[src/rtl/sdpram_fifo_pkg.sv]
// Shared helpers for the SDP-RAM backed stream FIFO: width derivations and
// the non-power-of-two pointer wrap.
package sdpram_fifo_pkg;

    function automatic int cnt_width(input int depth, input int rd_latency);
        return $clog2(depth + rd_latency + 3);
    endfunction

    function automatic int obuf_depth(input int rd_latency);
        return rd_latency + 2;
    endfunction

    function automatic logic [31:0] next_ptr(input logic [31:0] ptr, input logic [31:0] depth);
        return (ptr == depth - 32'd1) ? 32'd0 : ptr + 32'd1;
    endfunction

endpackage

[src/rtl/sdpram_fifo_obuf.sv]
// Small register FIFO that absorbs RAM read data and presents a registered
// valid/ready head.
module sdpram_fifo_obuf
    import sdpram_fifo_pkg::*;
#(
    parameter int DATA_WIDTH = 72,
    parameter int DEPTH      = 4,
    parameter int CNT_W      = $clog2(DEPTH + 1)
) (
    input  logic                  clk,
    input  logic                  rst,
    input  logic                  wr_en,
    input  logic [DATA_WIDTH-1:0] wr_data,
    output logic                  out_valid,
    input  logic                  out_ready,
    output logic [DATA_WIDTH-1:0] out_data,
    output logic [CNT_W-1:0]      obuf_cnt
);

    localparam int IDX_W = $clog2(DEPTH);

    logic [DATA_WIDTH-1:0] mem [DEPTH];
    logic [IDX_W-1:0]      wr_idx;
    logic [IDX_W-1:0]      rd_idx;
    logic                  pop;

    assign out_valid = (obuf_cnt != '0);
    assign out_data  = mem[rd_idx];
    assign pop       = out_valid & out_ready;

    // Storage carries no reset; only the indices and occupancy define contents.
    always_ff @(posedge clk) begin
        if (wr_en) mem[wr_idx] <= wr_data;
    end

    always_ff @(posedge clk) begin
        if (rst) begin
            wr_idx   <= '0;
            rd_idx   <= '0;
            obuf_cnt <= '0;
        end else begin
            if (wr_en) wr_idx <= IDX_W'(next_ptr(32'(wr_idx), 32'(DEPTH)));
            if (pop)   rd_idx <= IDX_W'(next_ptr(32'(rd_idx), 32'(DEPTH)));
            case ({wr_en, pop})
                2'b10:   obuf_cnt <= obuf_cnt + CNT_W'(1);
                2'b01:   obuf_cnt <= obuf_cnt - CNT_W'(1);
                default: obuf_cnt <= obuf_cnt;
            endcase
        end
    end

endmodule

[src/rtl/sdpram_stream_fifo_ctrl.sv]
// Stream FIFO controller driving an external simple-dual-port RAM; hides the
// RAM read latency behind an in-flight tracker and a small output buffer.
module sdpram_stream_fifo_ctrl
    import sdpram_fifo_pkg::*;
#(
    parameter int DATA_WIDTH = 72,
    parameter int DEPTH      = 128,
    parameter int RD_LATENCY = 2,
    parameter int ADDR_WIDTH = $clog2(DEPTH),
    parameter int CNT_WIDTH  = cnt_width(DEPTH, RD_LATENCY)
) (
    input  logic                  clk,
    input  logic                  rst,
    input  logic                  in_valid,
    output logic                  in_ready,
    input  logic [DATA_WIDTH-1:0] in_data,
    output logic                  out_valid,
    input  logic                  out_ready,
    output logic [DATA_WIDTH-1:0] out_data,
    output logic                  ram_wea,
    output logic [ADDR_WIDTH-1:0] ram_addra,
    output logic [DATA_WIDTH-1:0] ram_dina,
    output logic [ADDR_WIDTH-1:0] ram_addrb,
    input  logic [DATA_WIDTH-1:0] ram_doutb,
    input  logic                  ram_init_done,
    output logic [CNT_WIDTH-1:0]  count,
    output logic                  full,
    output logic                  empty
);

    localparam int OBUF_DEPTH = obuf_depth(RD_LATENCY);
    localparam int OBUF_CW    = $clog2(OBUF_DEPTH + 1);

    logic [ADDR_WIDTH-1:0] wr_ptr;
    logic [ADDR_WIDTH-1:0] rd_ptr;
    logic [ADDR_WIDTH:0]   ram_cnt;
    logic [RD_LATENCY-1:0] rd_vld;
    logic [CNT_WIDTH-1:0]  inflight;
    logic [OBUF_CW-1:0]    obuf_cnt;
    logic                  push;
    logic                  issue;

    // Valid/ready: a word moves on a cycle where valid and ready are both high;
    // valid never waits on ready, and ready never depends on the same-side valid.
    assign full     = (ram_cnt == (ADDR_WIDTH + 1)'(DEPTH));
    assign in_ready = ~rst & ram_init_done & ~full;
    assign push     = in_valid & in_ready;

    always_comb begin
        inflight = '0;
        for (int i = 0; i < RD_LATENCY; i++) inflight = inflight + CNT_WIDTH'(rd_vld[i]);
    end

    // Reads are only issued when the buffer is guaranteed a slot on landing,
    // so out_ready never enters the issue path.
    assign issue = ~rst & ram_init_done & (ram_cnt != '0) &
                   ((inflight + CNT_WIDTH'(obuf_cnt)) < CNT_WIDTH'(OBUF_DEPTH));

    assign ram_wea   = push;
    assign ram_addra = wr_ptr;
    assign ram_dina  = in_data;
    assign ram_addrb = rd_ptr;

    always_ff @(posedge clk) begin
        if (rst) begin
            wr_ptr  <= '0;
            rd_ptr  <= '0;
            ram_cnt <= '0;
        end else begin
            if (push)  wr_ptr <= ADDR_WIDTH'(next_ptr(32'(wr_ptr), 32'(DEPTH)));
            if (issue) rd_ptr <= ADDR_WIDTH'(next_ptr(32'(rd_ptr), 32'(DEPTH)));
            case ({push, issue})
                2'b10:   ram_cnt <= ram_cnt + 1'b1;
                2'b01:   ram_cnt <= ram_cnt - 1'b1;
                default: ram_cnt <= ram_cnt;
            endcase
        end
    end

    always_ff @(posedge clk) begin
        if (rst) begin
            rd_vld <= '0;
        end else begin
            rd_vld[0] <= issue;
            for (int i = 1; i < RD_LATENCY; i++) rd_vld[i] <= rd_vld[i-1];
        end
    end

    sdpram_fifo_obuf #(
        .DATA_WIDTH (DATA_WIDTH),
        .DEPTH      (OBUF_DEPTH),
        .CNT_W      (OBUF_CW)
    ) u_obuf (
        .clk       (clk),
        .rst       (rst),
        .wr_en     (rd_vld[RD_LATENCY-1]),
        .wr_data   (ram_doutb),
        .out_valid (out_valid),
        .out_ready (out_ready),
        .out_data  (out_data),
        .obuf_cnt  (obuf_cnt)
    );

    assign count = CNT_WIDTH'(ram_cnt) + inflight + CNT_WIDTH'(obuf_cnt);
    assign empty = (count == '0);

endmodule

[config.mk]
export PLATFORM = ihp-sg13g2
export DESIGN_NAME = sdpram_stream_fifo_ctrl
export DESIGN_NICKNAME = d
export VERILOG_FILES = /design/src/rtl/sdpram_fifo_pkg.sv /design/src/rtl/sdpram_fifo_obuf.sv /design/src/rtl/sdpram_stream_fifo_ctrl.sv
export SDC_FILE = /design/constraint.sdc
export NUM_CORES = 1
export LEC_CHECK = 0
export ABC_AREA = 1
export BUFFER_PORTS_ARGS = -buffer_cell sg13g2_buf_2
export CAP_MARGIN = 10
export CORE_MARGIN = 20
export CORE_UTILIZATION = 60
export DETAILED_ROUTE_END_ITERATION = 12
export PLACE_DENSITY = 0.88
export SLEW_MARGIN = 20
export SYNTH_ARGS = -nofsm -noshare
export SYNTH_HDL_FRONTEND = slang
export SYNTH_SLANG_ARGS = --single-unit
export TNS_END_PERCENT = 100
[constraint.sdc]
create_clock -name clk -period 2.8 [get_ports clk]
set_input_delay 0.28 -clock clk [delete_from_list [all_inputs] [get_ports clk]]
set_output_delay 0.28 -clock clk [all_outputs]
set_load 0.05 [all_outputs]
==> flow_summary.yaml, run 1 <==
synth:
  synth_area_leaders: "sg13g2_dfrbpq_1 (57%), sg13g2_nand2_1 (12%), sg13g2_o21ai_1 (10%)"
  ys_seq_elements: 321
  synth_top_cell_area_share_pct: 57.4
  netlist.top_cell.by_area: "sg13g2_dfrbpq_1"
  syn-mean-instance-area_um2: 15.8
  netlist_area_um2: 27400
  synth_cells: 1739
  post-synth-top-count-cell: "sg13g2_nand2_1"
  number_of_warnings_reported_in_the_yosys_synthesis_log: 1
  synth_flop_cell: "sg13g2_dfrbpq_1"
  synth_sequential_area_ratio_pct: 57.4
  synth_commonest_cells: "sg13g2_nand2_1 (469), sg13g2_dfrbpq_1 (321), sg13g2_o21ai_1 (303)"
  synth_cell_type_count: 29
final_layout:
  final_design_area_no_fill_um2: 33500
  layoutNonFillerInstCount: 2272
  final_core_utilization_pct: 75.5
  drive_gt1_share_pct: 11.7
  finalNetCount: 2414
  area_added_between_synthesis_and_finish_pct: 22.3
  num_antenna_cells: 0
job:
  drv_cap: 0
drt:
  drt-initial-drc-count: 819
  routed-via-count: 13200
  drt-pass1-iter-count: 5
  totalWireLength_um: 55300
  routed_via_density: 5.83
  ant_nets: 0
  drt-wirelength-per-cell_um: 24.4
  drc: 0
global_route:
  global_route_total_usage_across_every_layer_pct: 11.0
  overflow: 0
  grt_start_max_net_pins: 9
  antenna_found_initial: 0
  grt_pass1_vias: 13100
  global_route_wire_length_before_repair_um: 86500
placed_design:
  placement.cell_area_um2: 31100
  numPortBuffers: 175
  dp.cells: 2213
  post-place-ws_ns: 0.797
  gp_congestion: 0.555
  dpl.hpwl_um: 40900
hold_path:
  whs_path_depth: 2
  worstHoldPathType: "in2reg"
  min_delay_endpoint: "ram_addrb[5]$_SDFFE_PP0P_"
  beginning_of_the_worst_hold_path: "rst"
outcome:
  outcome: "finished clean"
clocking:
  tritoncts.num_buffers: 50
  cts.htree.levels: 3
  clockBufferDepth: 3
  worstSkewPairLatency_ns: 0.31
  clk_root_buf: "sg13g2_buf_8"
  clock_tree_from_tritoncts: "done"
  clock_transition_time_at_the_flip_flop_clock_pins_of_the_worst_setup_and_hold_paths_ns: 0.03
  clkSinkCount: 321
  cts.hold.buffers_added: 0
  post_cts.resized_instances: 0
  post-cts-setup-buffer-count: 0
die:
  fp.dieArea_um2: 64400
  pin_count: 320
  die_h_um: 254
  rows: 55
  tapCellCount: 0
  die_x_um: 254
  core_um2: 44400
  initial_utilization_pct: 61.7
setup_path:
  crit_path_required_time_ns: 2.52
  setup.worst_path.start_class: "flip-flop"
  crit_path_max_incr_delay_ns: 0.22
  setup.worst_path.end_class: "primary output"
  reg2reg_slack_ns: 0.83
  critical_path_cell_by_cell: "xor2_1, inv_1, nor2_1, a21oi_1, nor2_1, nand2_1, nand3_1, nand3_1, nor2b_1, nand2_1, xnor2_1, nor3_1, buf_2"
  worst_r2r_path_depth: 13
  cp_slowest_cell: "sg13g2_dfrbpq_1"
  r2r-end: "ram_cnt[6]$_SDFFE_PP0P_"
  critPathMaxFanout: 5
  r2r_start: "ram_cnt[6]$_SDFFE_PP0P_"
  crit_type: "reg2out"
  critPathArrivalTime_ns: 1.99
power_and_ir_drop:
  power.density_nw_per_um2: 508
  total_leakage_power_nw: 954
  total_power_mw: 17.0
  vdd_ir_drop_max_mv: 15.8
timing:
  max_fanout_violation_count: 0
  timing.final.hold_violations: 0
  grt_setup_unrepaired: "no"
  final-setup-viol-count: 0
  final.min_clock_period_ns: 2.27
  achievable-frequency_mhz: 440
  worst_slack_ns: 0.528
  fin_tns_setup_ns: 0
  worst_pin_slew_ns: 0.327
  finalCritPeriodShare_pct: 81.1
  max_slew_margin_pct: 87.0
  fin_skew_ns: 0.00615
  hold_slack_ns: 0.141
  slew_viol_final: 0
## critical path: cells and delay by family, from the launching register on
family / cells / cell delay (ns)
buffers and inverters: 2 / 0.24
DFF: 1 / 0.22
xor gates and xnor gates: 2 / 0.29
and+or+nand+nor: 8 / 0.84
AOI/OAI and AO/OA: 1 / 0.08
## cell type report
type	count	area [um^2]
Tie cell	321	2330
Fill cell	1801	10900
Multi-Input combinational cell	1117	9560
Sequential cell	321	15700
Timing Repair Buffer	350	2870
Clock buffer	58	2430
Clock inverter	1	5.44
Inverter	104	593
## kinds of logic after synthesis
group | synth area share (%)
flops | 57.4
simple gates | 15.3
other cells | 0.0265
xor+xnor | 1.22
buf+inv | 7.74
mux | 0.0662
compound gates | 18.3
## cells in the final DEF (no fill, tap or decap), types with 8 or more instances in the layout
cell and n:
sg13g2_nand2_1 469, sg13g2_tiehi 321, sg13g2_o21ai_1 303, sg13g2_dfrbpq_1 321, sg13g2_xnor2_1 16, sg13g2_inv_1 96
sg13g2_buf_16 49, sg13g2_a21oi_1 161, sg13g2_a22oi_1 74, sg13g2_nand3_1 8, sg13g2_inv_2 8, sg13g2_buf_2 178
sg13g2_nor3_1 18, sg13g2_nand2_2 10, sg13g2_buf_8 9, sg13g2_nor2_1 26, sg13g2_buf_1 171
## worst max-delay path by stage
stage                    startpoint                       to  slack, ns  cells past startpoint
2_1_floorplan  rd_vld[1]$_SDFF_PP0_                    empty       0.57                     12
3_3_place_gp          ram_init_done  ram_cnt[7]$_SDFFE_PP0P_       0.88                     20
3_5_place_dp          ram_init_done  ram_cnt[7]$_SDFFE_PP0P_       0.80                     20
4_1_cts        rd_vld[1]$_SDFF_PP0_                    empty       0.54                     13
5_1_grt        rd_vld[1]$_SDFF_PP0_                    empty       0.38                     13
6_report       rd_vld[1]$_SDFF_PP0_                    empty       0.53                     13
## power by group
part / switching, mW / total, mW / internal (mW)
clock network: 1.36 / 4.13 / 2.76
registers: 0.469 / 7.97 / 7.50
logic: 3.47 / 4.92 / 1.45
total: 5.30 / 17.0 / 11.7
## sequential cells by signal (all words and copies together) (netlist names), named ones only
register         cells
u_obuf.mem         288
u_obuf.obuf_cnt      3
rd_vld               2
ram_addrb            7
ram_addra            7
ram_cnt              8
u_obuf.wr_idx        2
u_obuf.rd_idx        2
## layer usage
| metal | vias to the layer above | track usage, % | wire (um) |
|---|---|---|---|
| Metal5 | - | 0 | 0 |
| Metal4 | 0 | 0.322 | 2430 |
| Metal3 | 442 | 16.1 | 22900 |
| Metal2 | 6137 | 29.1 | 30000 |
| Metal1 | 6668 | - | - |
Note: power is estimated with default switching activity, not from simulation.
==> run 2: changes to the inputs <==
--- a/config.mk
+++ b/config.mk
@@ -9,9 +9,9 @@
 export BUFFER_PORTS_ARGS = -buffer_cell sg13g2_buf_2
 export CAP_MARGIN = 10
 export CORE_MARGIN = 20
-export CORE_UTILIZATION = 60
+export CORE_UTILIZATION = 50
 export DETAILED_ROUTE_END_ITERATION = 12
-export PLACE_DENSITY = 0.88
+export PLACE_DENSITY = 0.78
 export SLEW_MARGIN = 20
 export SYNTH_ARGS = -nofsm -noshare
 export SYNTH_HDL_FRONTEND = slang
==> constraint.sdc (replaced) <==
create_clock -name clk -period 2 [get_ports clk]
set_input_delay 0.2 -clock clk [delete_from_list [all_inputs] [get_ports clk]]
set_output_delay 0.2 -clock clk [all_outputs]
set_load 0.05 [all_outputs]
==> run 2 against run 1 <==
Net effect:
- final cell count rose by 1.9%
- clock power increased by 40%
- worst hold slack worse by 0.064 ns
- register-to-register slack got worse by 0.74 ns
- largest cell class unchanged
- count of clock-buffer cells in the layout is the same
- via count fell by 2.2%
- routed wire length fell by 3.3%
- final area rose by 1.6%
- largest power group unchanged
- clock skew about the same
- critical path type unchanged
- setup slack got worse by 0.51 ns
- global-route usage down 1.9 points
- combinational power increased by 42%
==> flow_summary.yaml, run 2 (synthesized netlist as in run 1, its figures left out) <==
clocking:
  cts.htree.levels: 3
  worstSkewPairLatency_ns: 0.32
  clk_root_buf: "sg13g2_buf_8"
  clkSinkCount: 321
  clock_transition_time_at_the_flip_flop_clock_pins_of_the_worst_setup_and_hold_paths_ns: 0.03
  cts.hold.buffers_added: 0
  clockBufferDepth: 3
  clock_tree_from_tritoncts: "done"
  tritoncts.num_buffers: 50
final_layout:
  top_register: "u_obuf.mem"
  finalNetCount: 2458
  layout_common_cells: "sg13g2_nand2_1 (464), sg13g2_tiehi (321), sg13g2_dfrbpq_1 (318), sg13g2_o21ai_1 (303), sg13g2_buf_2 (195)"
  final_core_utilization_pct: 63.2
  largest_register_ff_count: 288
  drive_gt1_share_pct: 13.3
  fillCellCount: 2732
  mostFrequentLayoutCell: "sg13g2_nand2_1"
  num_antenna_cells: 0
  area_added_between_synthesis_and_finish_pct: 24.2
  layout_top_registers: "u_obuf.mem (288), ram_cnt (8)"
drt:
  drt-wirelength-per-cell_um: 23.1
  routed_via_density: 5.59
  ant_nets: 0
  drc: 0
  drt-initial-drc-count: 593
  drt-pass1-iter-count: 4
  totalWireLength_um: 53500
  routed-via-count: 13000
hold_path:
  worstHoldPathType: "in2reg"
  whs_path_depth: 2
setup_path:
  setup.worst_path.end_class: "primary output"
  setup.worst_path.start_class: "flip-flop"
  critPathArrivalTime_ns: 1.78
  r2r-end: "ram_cnt[7]$_SDFFE_PP0P_"
  crit_path_required_time_ns: 1.80
  reg2reg_slack_ns: 0.09
  timing.critical_path.to: "empty"
  cp-startpoint: "rd_vld[0]$_SDFF_PP0_"
  r2r_start: "rd_vld[1]$_SDFF_PP0_"
  critPathMaxFanout: 3
  worst_r2r_path_depth: 23
  crit_type: "reg2out"
timing:
  worst_pin_slew_ns: 0.450
  max_fanout_violation_count: 0
  fin_skew_ns: 0.00617
  timing.final.hold_violations: 0
  worst_slack_ns: 0.0179
  slew_viol_final: 0
  finalCritPeriodShare_pct: 99.1
  max_slew_margin_pct: 82.0
  grt_setup_unrepaired: "yes"
  achievable-frequency_mhz: 505
  final-setup-viol-count: 0
  final.min_clock_period_ns: 1.98
power_and_ir_drop:
  vdd_ir_drop_max_mv: 17.8
  power.density_nw_per_um2: 702
  total_leakage_power_nw: 1480
job:
  drv_cap: 0
global_route:
  global_route_total_usage_across_every_layer_pct: 9.07
  grt_start_max_net_pins: 9
  global_route_wire_length_before_repair_um: 83900
  grt_pass1_vias: 13000
  antenna_found_initial: 0
  overflow: 0
placed_design:
  gp_congestion: 0.544
  dpl.hpwl_um: 40800
  post-place-ws_ns: 0.119
  numPortBuffers: 175
die:
  die_h_um: 274
  tapCellCount: 0
  core_um2: 53900
  fp.dieArea_um2: 75200
  pin_count: 320
  rows: 61
  die_x_um: 274
  initial_utilization_pct: 50.9
outcome:
  outcome: "finished clean"
[run 2: power breakdown]
part	total, mW	internal, mW	switching, mW
combinational	6.98	2.17	4.81
clock	5.79	3.87	1.92
sequential	11.1	10.5	0.637
[run 2: worst min-delay path by stage]
stage | startpoint | endpoint | slack [ns]
2_1_floorplan | u_obuf.mem[0][0]$_DFFE_PP_ | u_obuf.mem[0][0]$_DFFE_PP_ | 0.27
3_3_place_gp | u_obuf.mem[0][62]$_DFFE_PP_ | u_obuf.mem[0][62]$_DFFE_PP_ | 0.28
3_5_place_dp | u_obuf.mem[0][2]$_DFFE_PP_ | u_obuf.mem[0][2]$_DFFE_PP_ | 0.28
4_1_cts | rst | ram_addra[5]$_SDFFE_PP0P_ | 0.04
5_1_grt | rst | ram_addra[1]$_SDFFE_PP0P_ | 0.04
6_report | rst | ram_addra[1]$_SDFFE_PP0P_ | 0.08
[run 2: final cells by class]
| type | count | area [um^2] | area share [%] |
|---|---|---|---|
| Timing Repair Buffer | 394 | 3340 | 9.82 |
| Clock buffer | 58 | 2430 | 7.15 |
| Inverter | 104 | 597 | 1.75 |
| Sequential cell | 321 | 15700 | 46.2 |
| Clock inverter | 1 | 5.44 | 0.0160 |
| Tie cell | 321 | 2330 | 6.84 |
| Multi-Input combinational cell | 1117 | 9610 | 28.2 |
[run 2: timing repair]
item | in CTS | in global routing
gates resized for setup | 15 | 12
pin swaps | 6 | 10
setup endpoints to repair | 3 | 7
setup buffers | 20 | 11
[run 2: routing by layer]
layer | track usage, % | vias to the layer above | wire length [um]
Metal2 | 23.5 | 5920 | 29600
Metal4 | 0.114 | 0 | 1500
Metal5 | 0 | - | 0
Metal3 | 13.7 | 274 | 22400
Metal1 | - | 6756 | -
[run 2: per-stage QoR]
step,setup TNS [ns],area [um^2],hold WS (ns),std cells,power (mW)
floorplan,0,29700,0.268,2059,16.0
global placement,0,31300,0.277,2226,17.8
detailed placement,0,31300,0.281,2226,18.0
CTS,0,33900,0.0382,2305,23.9
global route,-0.364,34100,0.0423,2316,24.9
finish,0,34100,0.0769,2316,23.9
[run 2: worst max-delay path: stages (launching register included)]
cell	delay [ns]
sg13g2_dfrbpq_2	0.20
sg13g2_xor2_1	0.15
sg13g2_inv_2	0.06
sg13g2_nor2_2	0.07
sg13g2_a21oi_2	0.05
sg13g2_nor2_2	0.08
sg13g2_nand2_2	0.05
sg13g2_nand3_1	0.05
sg13g2_nand3_1	0.10
sg13g2_buf_2	0.11
sg13g2_nor2b_1	0.08
sg13g2_or4_1	0.23
sg13g2_nor3_2	0.12
sg13g2_buf_8	0.12
==> run 3: changes to the inputs <==
--- a/config.mk
+++ b/config.mk
@@ -12,6 +12,7 @@
 export CORE_UTILIZATION = 50
 export DETAILED_ROUTE_END_ITERATION = 12
 export PLACE_DENSITY = 0.78
+export REMOVE_ABC_BUFFERS = 1
 export SLEW_MARGIN = 20
 export SYNTH_ARGS = -nofsm -noshare
 export SYNTH_HDL_FRONTEND = slang
==> run 3 against run 2 <==
Net effect:
- first-iteration DRC count increased by 7.3%
- utilization down 0.33 points
- count of clock-buffer cells in the layout stayed put
- clock power is essentially flat
- via count down 1.1%
- sequential power about the same
- sequential cell count stayed put
- fmax rose by 0.67%
- final area is 0.52% lower
- critical endpoint unchanged
- highest routed layer is now Metal5
==> flow_summary.yaml, run 3 (synthesized netlist as in run 1, its figures left out) <==
final_layout:
  regArea_um2: 15700
  num_antenna_cells: 0
  layout_common_cells: "sg13g2_nand2_1 (465), sg13g2_tiehi (321), sg13g2_dfrbpq_1 (316), sg13g2_o21ai_1 (303), sg13g2_buf_1 (185)"
  area_of_combinational_cells_with_multiple_inputs_um2: 9610
  area_added_between_synthesis_and_finish_pct: 23.6
  fillCellCount: 2717
  drive_gt1_share_pct: 12.9
  largest_register_ff_count: 288
  mostFrequentLayoutCell: "sg13g2_nand2_1"
  top_register: "u_obuf.mem"
  finalNetCount: 2441
  layout_top_registers: "u_obuf.mem (288), ram_cnt (8)"
  final_design_area_no_fill_um2: 33900
clocking:
  clockBufferDepth: 3
  clock_transition_time_at_the_flip_flop_clock_pins_of_the_worst_setup_and_hold_paths_ns: 0.03
  cts.htree.levels: 3
  clkSinkCount: 321
  worstSkewPairLatency_ns: 0.32
  clock_tree_from_tritoncts: "done"
  tritoncts.num_buffers: 50
  clk_root_buf: "sg13g2_buf_8"
  cts.hold.buffers_added: 0
timing:
  timing.final.hold_violations: 0
  fin_tns_setup_ns: 0
  final-setup-viol-count: 0
  max_slew_margin_pct: 81.4
  max_fanout_violation_count: 0
  slew_viol_final: 0
  finalCritPeriodShare_pct: 98.4
  grt_setup_unrepaired: "yes"
  final.min_clock_period_ns: 1.97
  fin_skew_ns: 0.0135
  worst_pin_slew_ns: 0.467
  achievable-frequency_mhz: 508
setup_path:
  crit_type: "reg2out"
  critPathMaxFanout: 3
  worst_r2r_path_depth: 18
  critPathArrivalTime_ns: 1.77
  crit_path_required_time_ns: 1.80
  setup.worst_path.end_class: "primary output"
  setup.worst_path.start_class: "flip-flop"
drt:
  ant_nets: 0
  totalWireLength_um: 59800
  drt-pass1-iter-count: 5
  drt-wirelength-per-cell_um: 26.0
  drt-initial-drc-count: 636
  routed_via_density: 5.57
  drc: 0
  routed-via-count: 12800
placed_design:
  gp_congestion: 0.541
  dpl.hpwl_um: 46200
  placement.cell_area_um2: 31300
  numPortBuffers: 175
die:
  tapCellCount: 0
  initial_utilization_pct: 50.9
  rows: 61
  die_h_um: 274
  pin_count: 320
  fp.dieArea_um2: 75200
  die_x_um: 274
  core_um2: 53900
hold_path:
  worstHoldPathType: "in2reg"
  whs_path_depth: 3
job:
  drv_cap: 0
global_route:
  grt_pass1_vias: 13200
  grt_start_max_net_pins: 9
  global_route_wire_length_before_repair_um: 91100
  antenna_found_initial: 0
  overflow: 0
  global_route_total_usage_across_every_layer_pct: 10.1
power_and_ir_drop:
  total_leakage_power_nw: 1490
  vdd_ir_drop_max_mv: 14.7
  power.density_nw_per_um2: 706
outcome:
  outcome: "finished clean"
## run 3: cell count changes in the layout (fill, tap and decap cells not counted)
cell             previous run  this run
sg13g2_a21oi_1            160       159
sg13g2_a21oi_2              1         2
sg13g2_buf_1              190       185
sg13g2_buf_2              195       183
sg13g2_buf_4                2         6
sg13g2_buf_8               16        12
sg13g2_dfrbpq_1           318       316
sg13g2_dfrbpq_2             3         5
sg13g2_nand2_1            464       465
sg13g2_nand2_2             15        14
## run 3: what timing repair did
| action | in CTS | in global routing |
|---|---|---|
| setup buffers | 6 | 5 |
| pin swaps | 4 | 6 |
| setup endpoints to repair | 3 | 3 |
| gates resized for setup | 12 | 9 |
| gates cloned | 0 | 0 |
## run 3: layer usage
metal / vias up / routed length (um) / global-route usage (%)
Metal1: 6732 / - / -
Metal2: 5749 / 30200 / 23.7
Metal3: 267 / 25800 / 15.9
Metal4: 58 / 1430 / 0.193
Metal5: - / 2290 / 1.45
## run 3: cell type report
class,instances,area share (%)
Inverter,104,1.76
Timing Repair Buffer,377,9.33
Sequential cell,321,46.4
Clock buffer,58,7.19
Multi-Input combinational cell,1117,28.4
Clock inverter,1,0.0161
Tie cell,321,6.88
## run 3: metrics by stage
| step | worst slack [ns] | total power [mW] | std cells | utilization, % | hold WS, ns |
|---|---|---|---|---|---|
| after global placement | 0.220 | 17.9 | 2229 | 58.0 | 0.277 |
| final | 0.0310 | 23.9 | 2299 | 62.8 | 0.111 |
| after detailed placement | 0.175 | 18.1 | 2229 | 58.0 | 0.281 |
| after global routing | -0.0979 | 24.9 | 2299 | 62.8 | 0.0808 |
| after CTS | 0.00260 | 24.0 | 2294 | 62.7 | 0.0832 |
| after floorplan | -1.96 | 16.0 | 1863 | - | 0.253 |
## run 3: power breakdown
group          total, mW  switching (mW)  internal (mW)
clock               5.81            1.94           3.87
sequential          11.1           0.635           10.5
combinational       6.96            4.83           2.13
total               23.9            7.40           16.5
## run 3: worst max-delay path, cell delays in order (launching register included)
cell and delay [ns]:
sg13g2_dfrbpq_2 0.20, sg13g2_xor2_1 0.16, sg13g2_inv_2 0.06, sg13g2_nand2_2 0.04, sg13g2_a21oi_2 0.07, sg13g2_nor2_2 0.09, sg13g2_nand2_2 0.07, sg13g2_nand3_1 0.06
sg13g2_nand3_1 0.14, sg13g2_nor2b_1 0.11, sg13g2_nand2_1 0.08, sg13g2_xnor2_1 0.13, sg13g2_nor3_2 0.13, sg13g2_buf_8 0.12
## run 3: final timing paths
| kind | from | to | slack (ns) |
|---|---|---|---|
| worst min-delay path | ram_doutb[64] | u_obuf.mem[2][64]$_DFFE_PP_ | 0.11 |
| worst max-delay path | rd_vld[1]$_SDFF_PP0_ | empty | 0.03 |
| worst min register to register | u_obuf.mem[0][20]$_DFFE_PP_ | u_obuf.mem[0][20]$_DFFE_PP_ | 0.29 |
| worst max register to register | ram_cnt[3]$_SDFFE_PP0P_ | ram_cnt[7]$_SDFFE_PP0P_ | 0.23 |
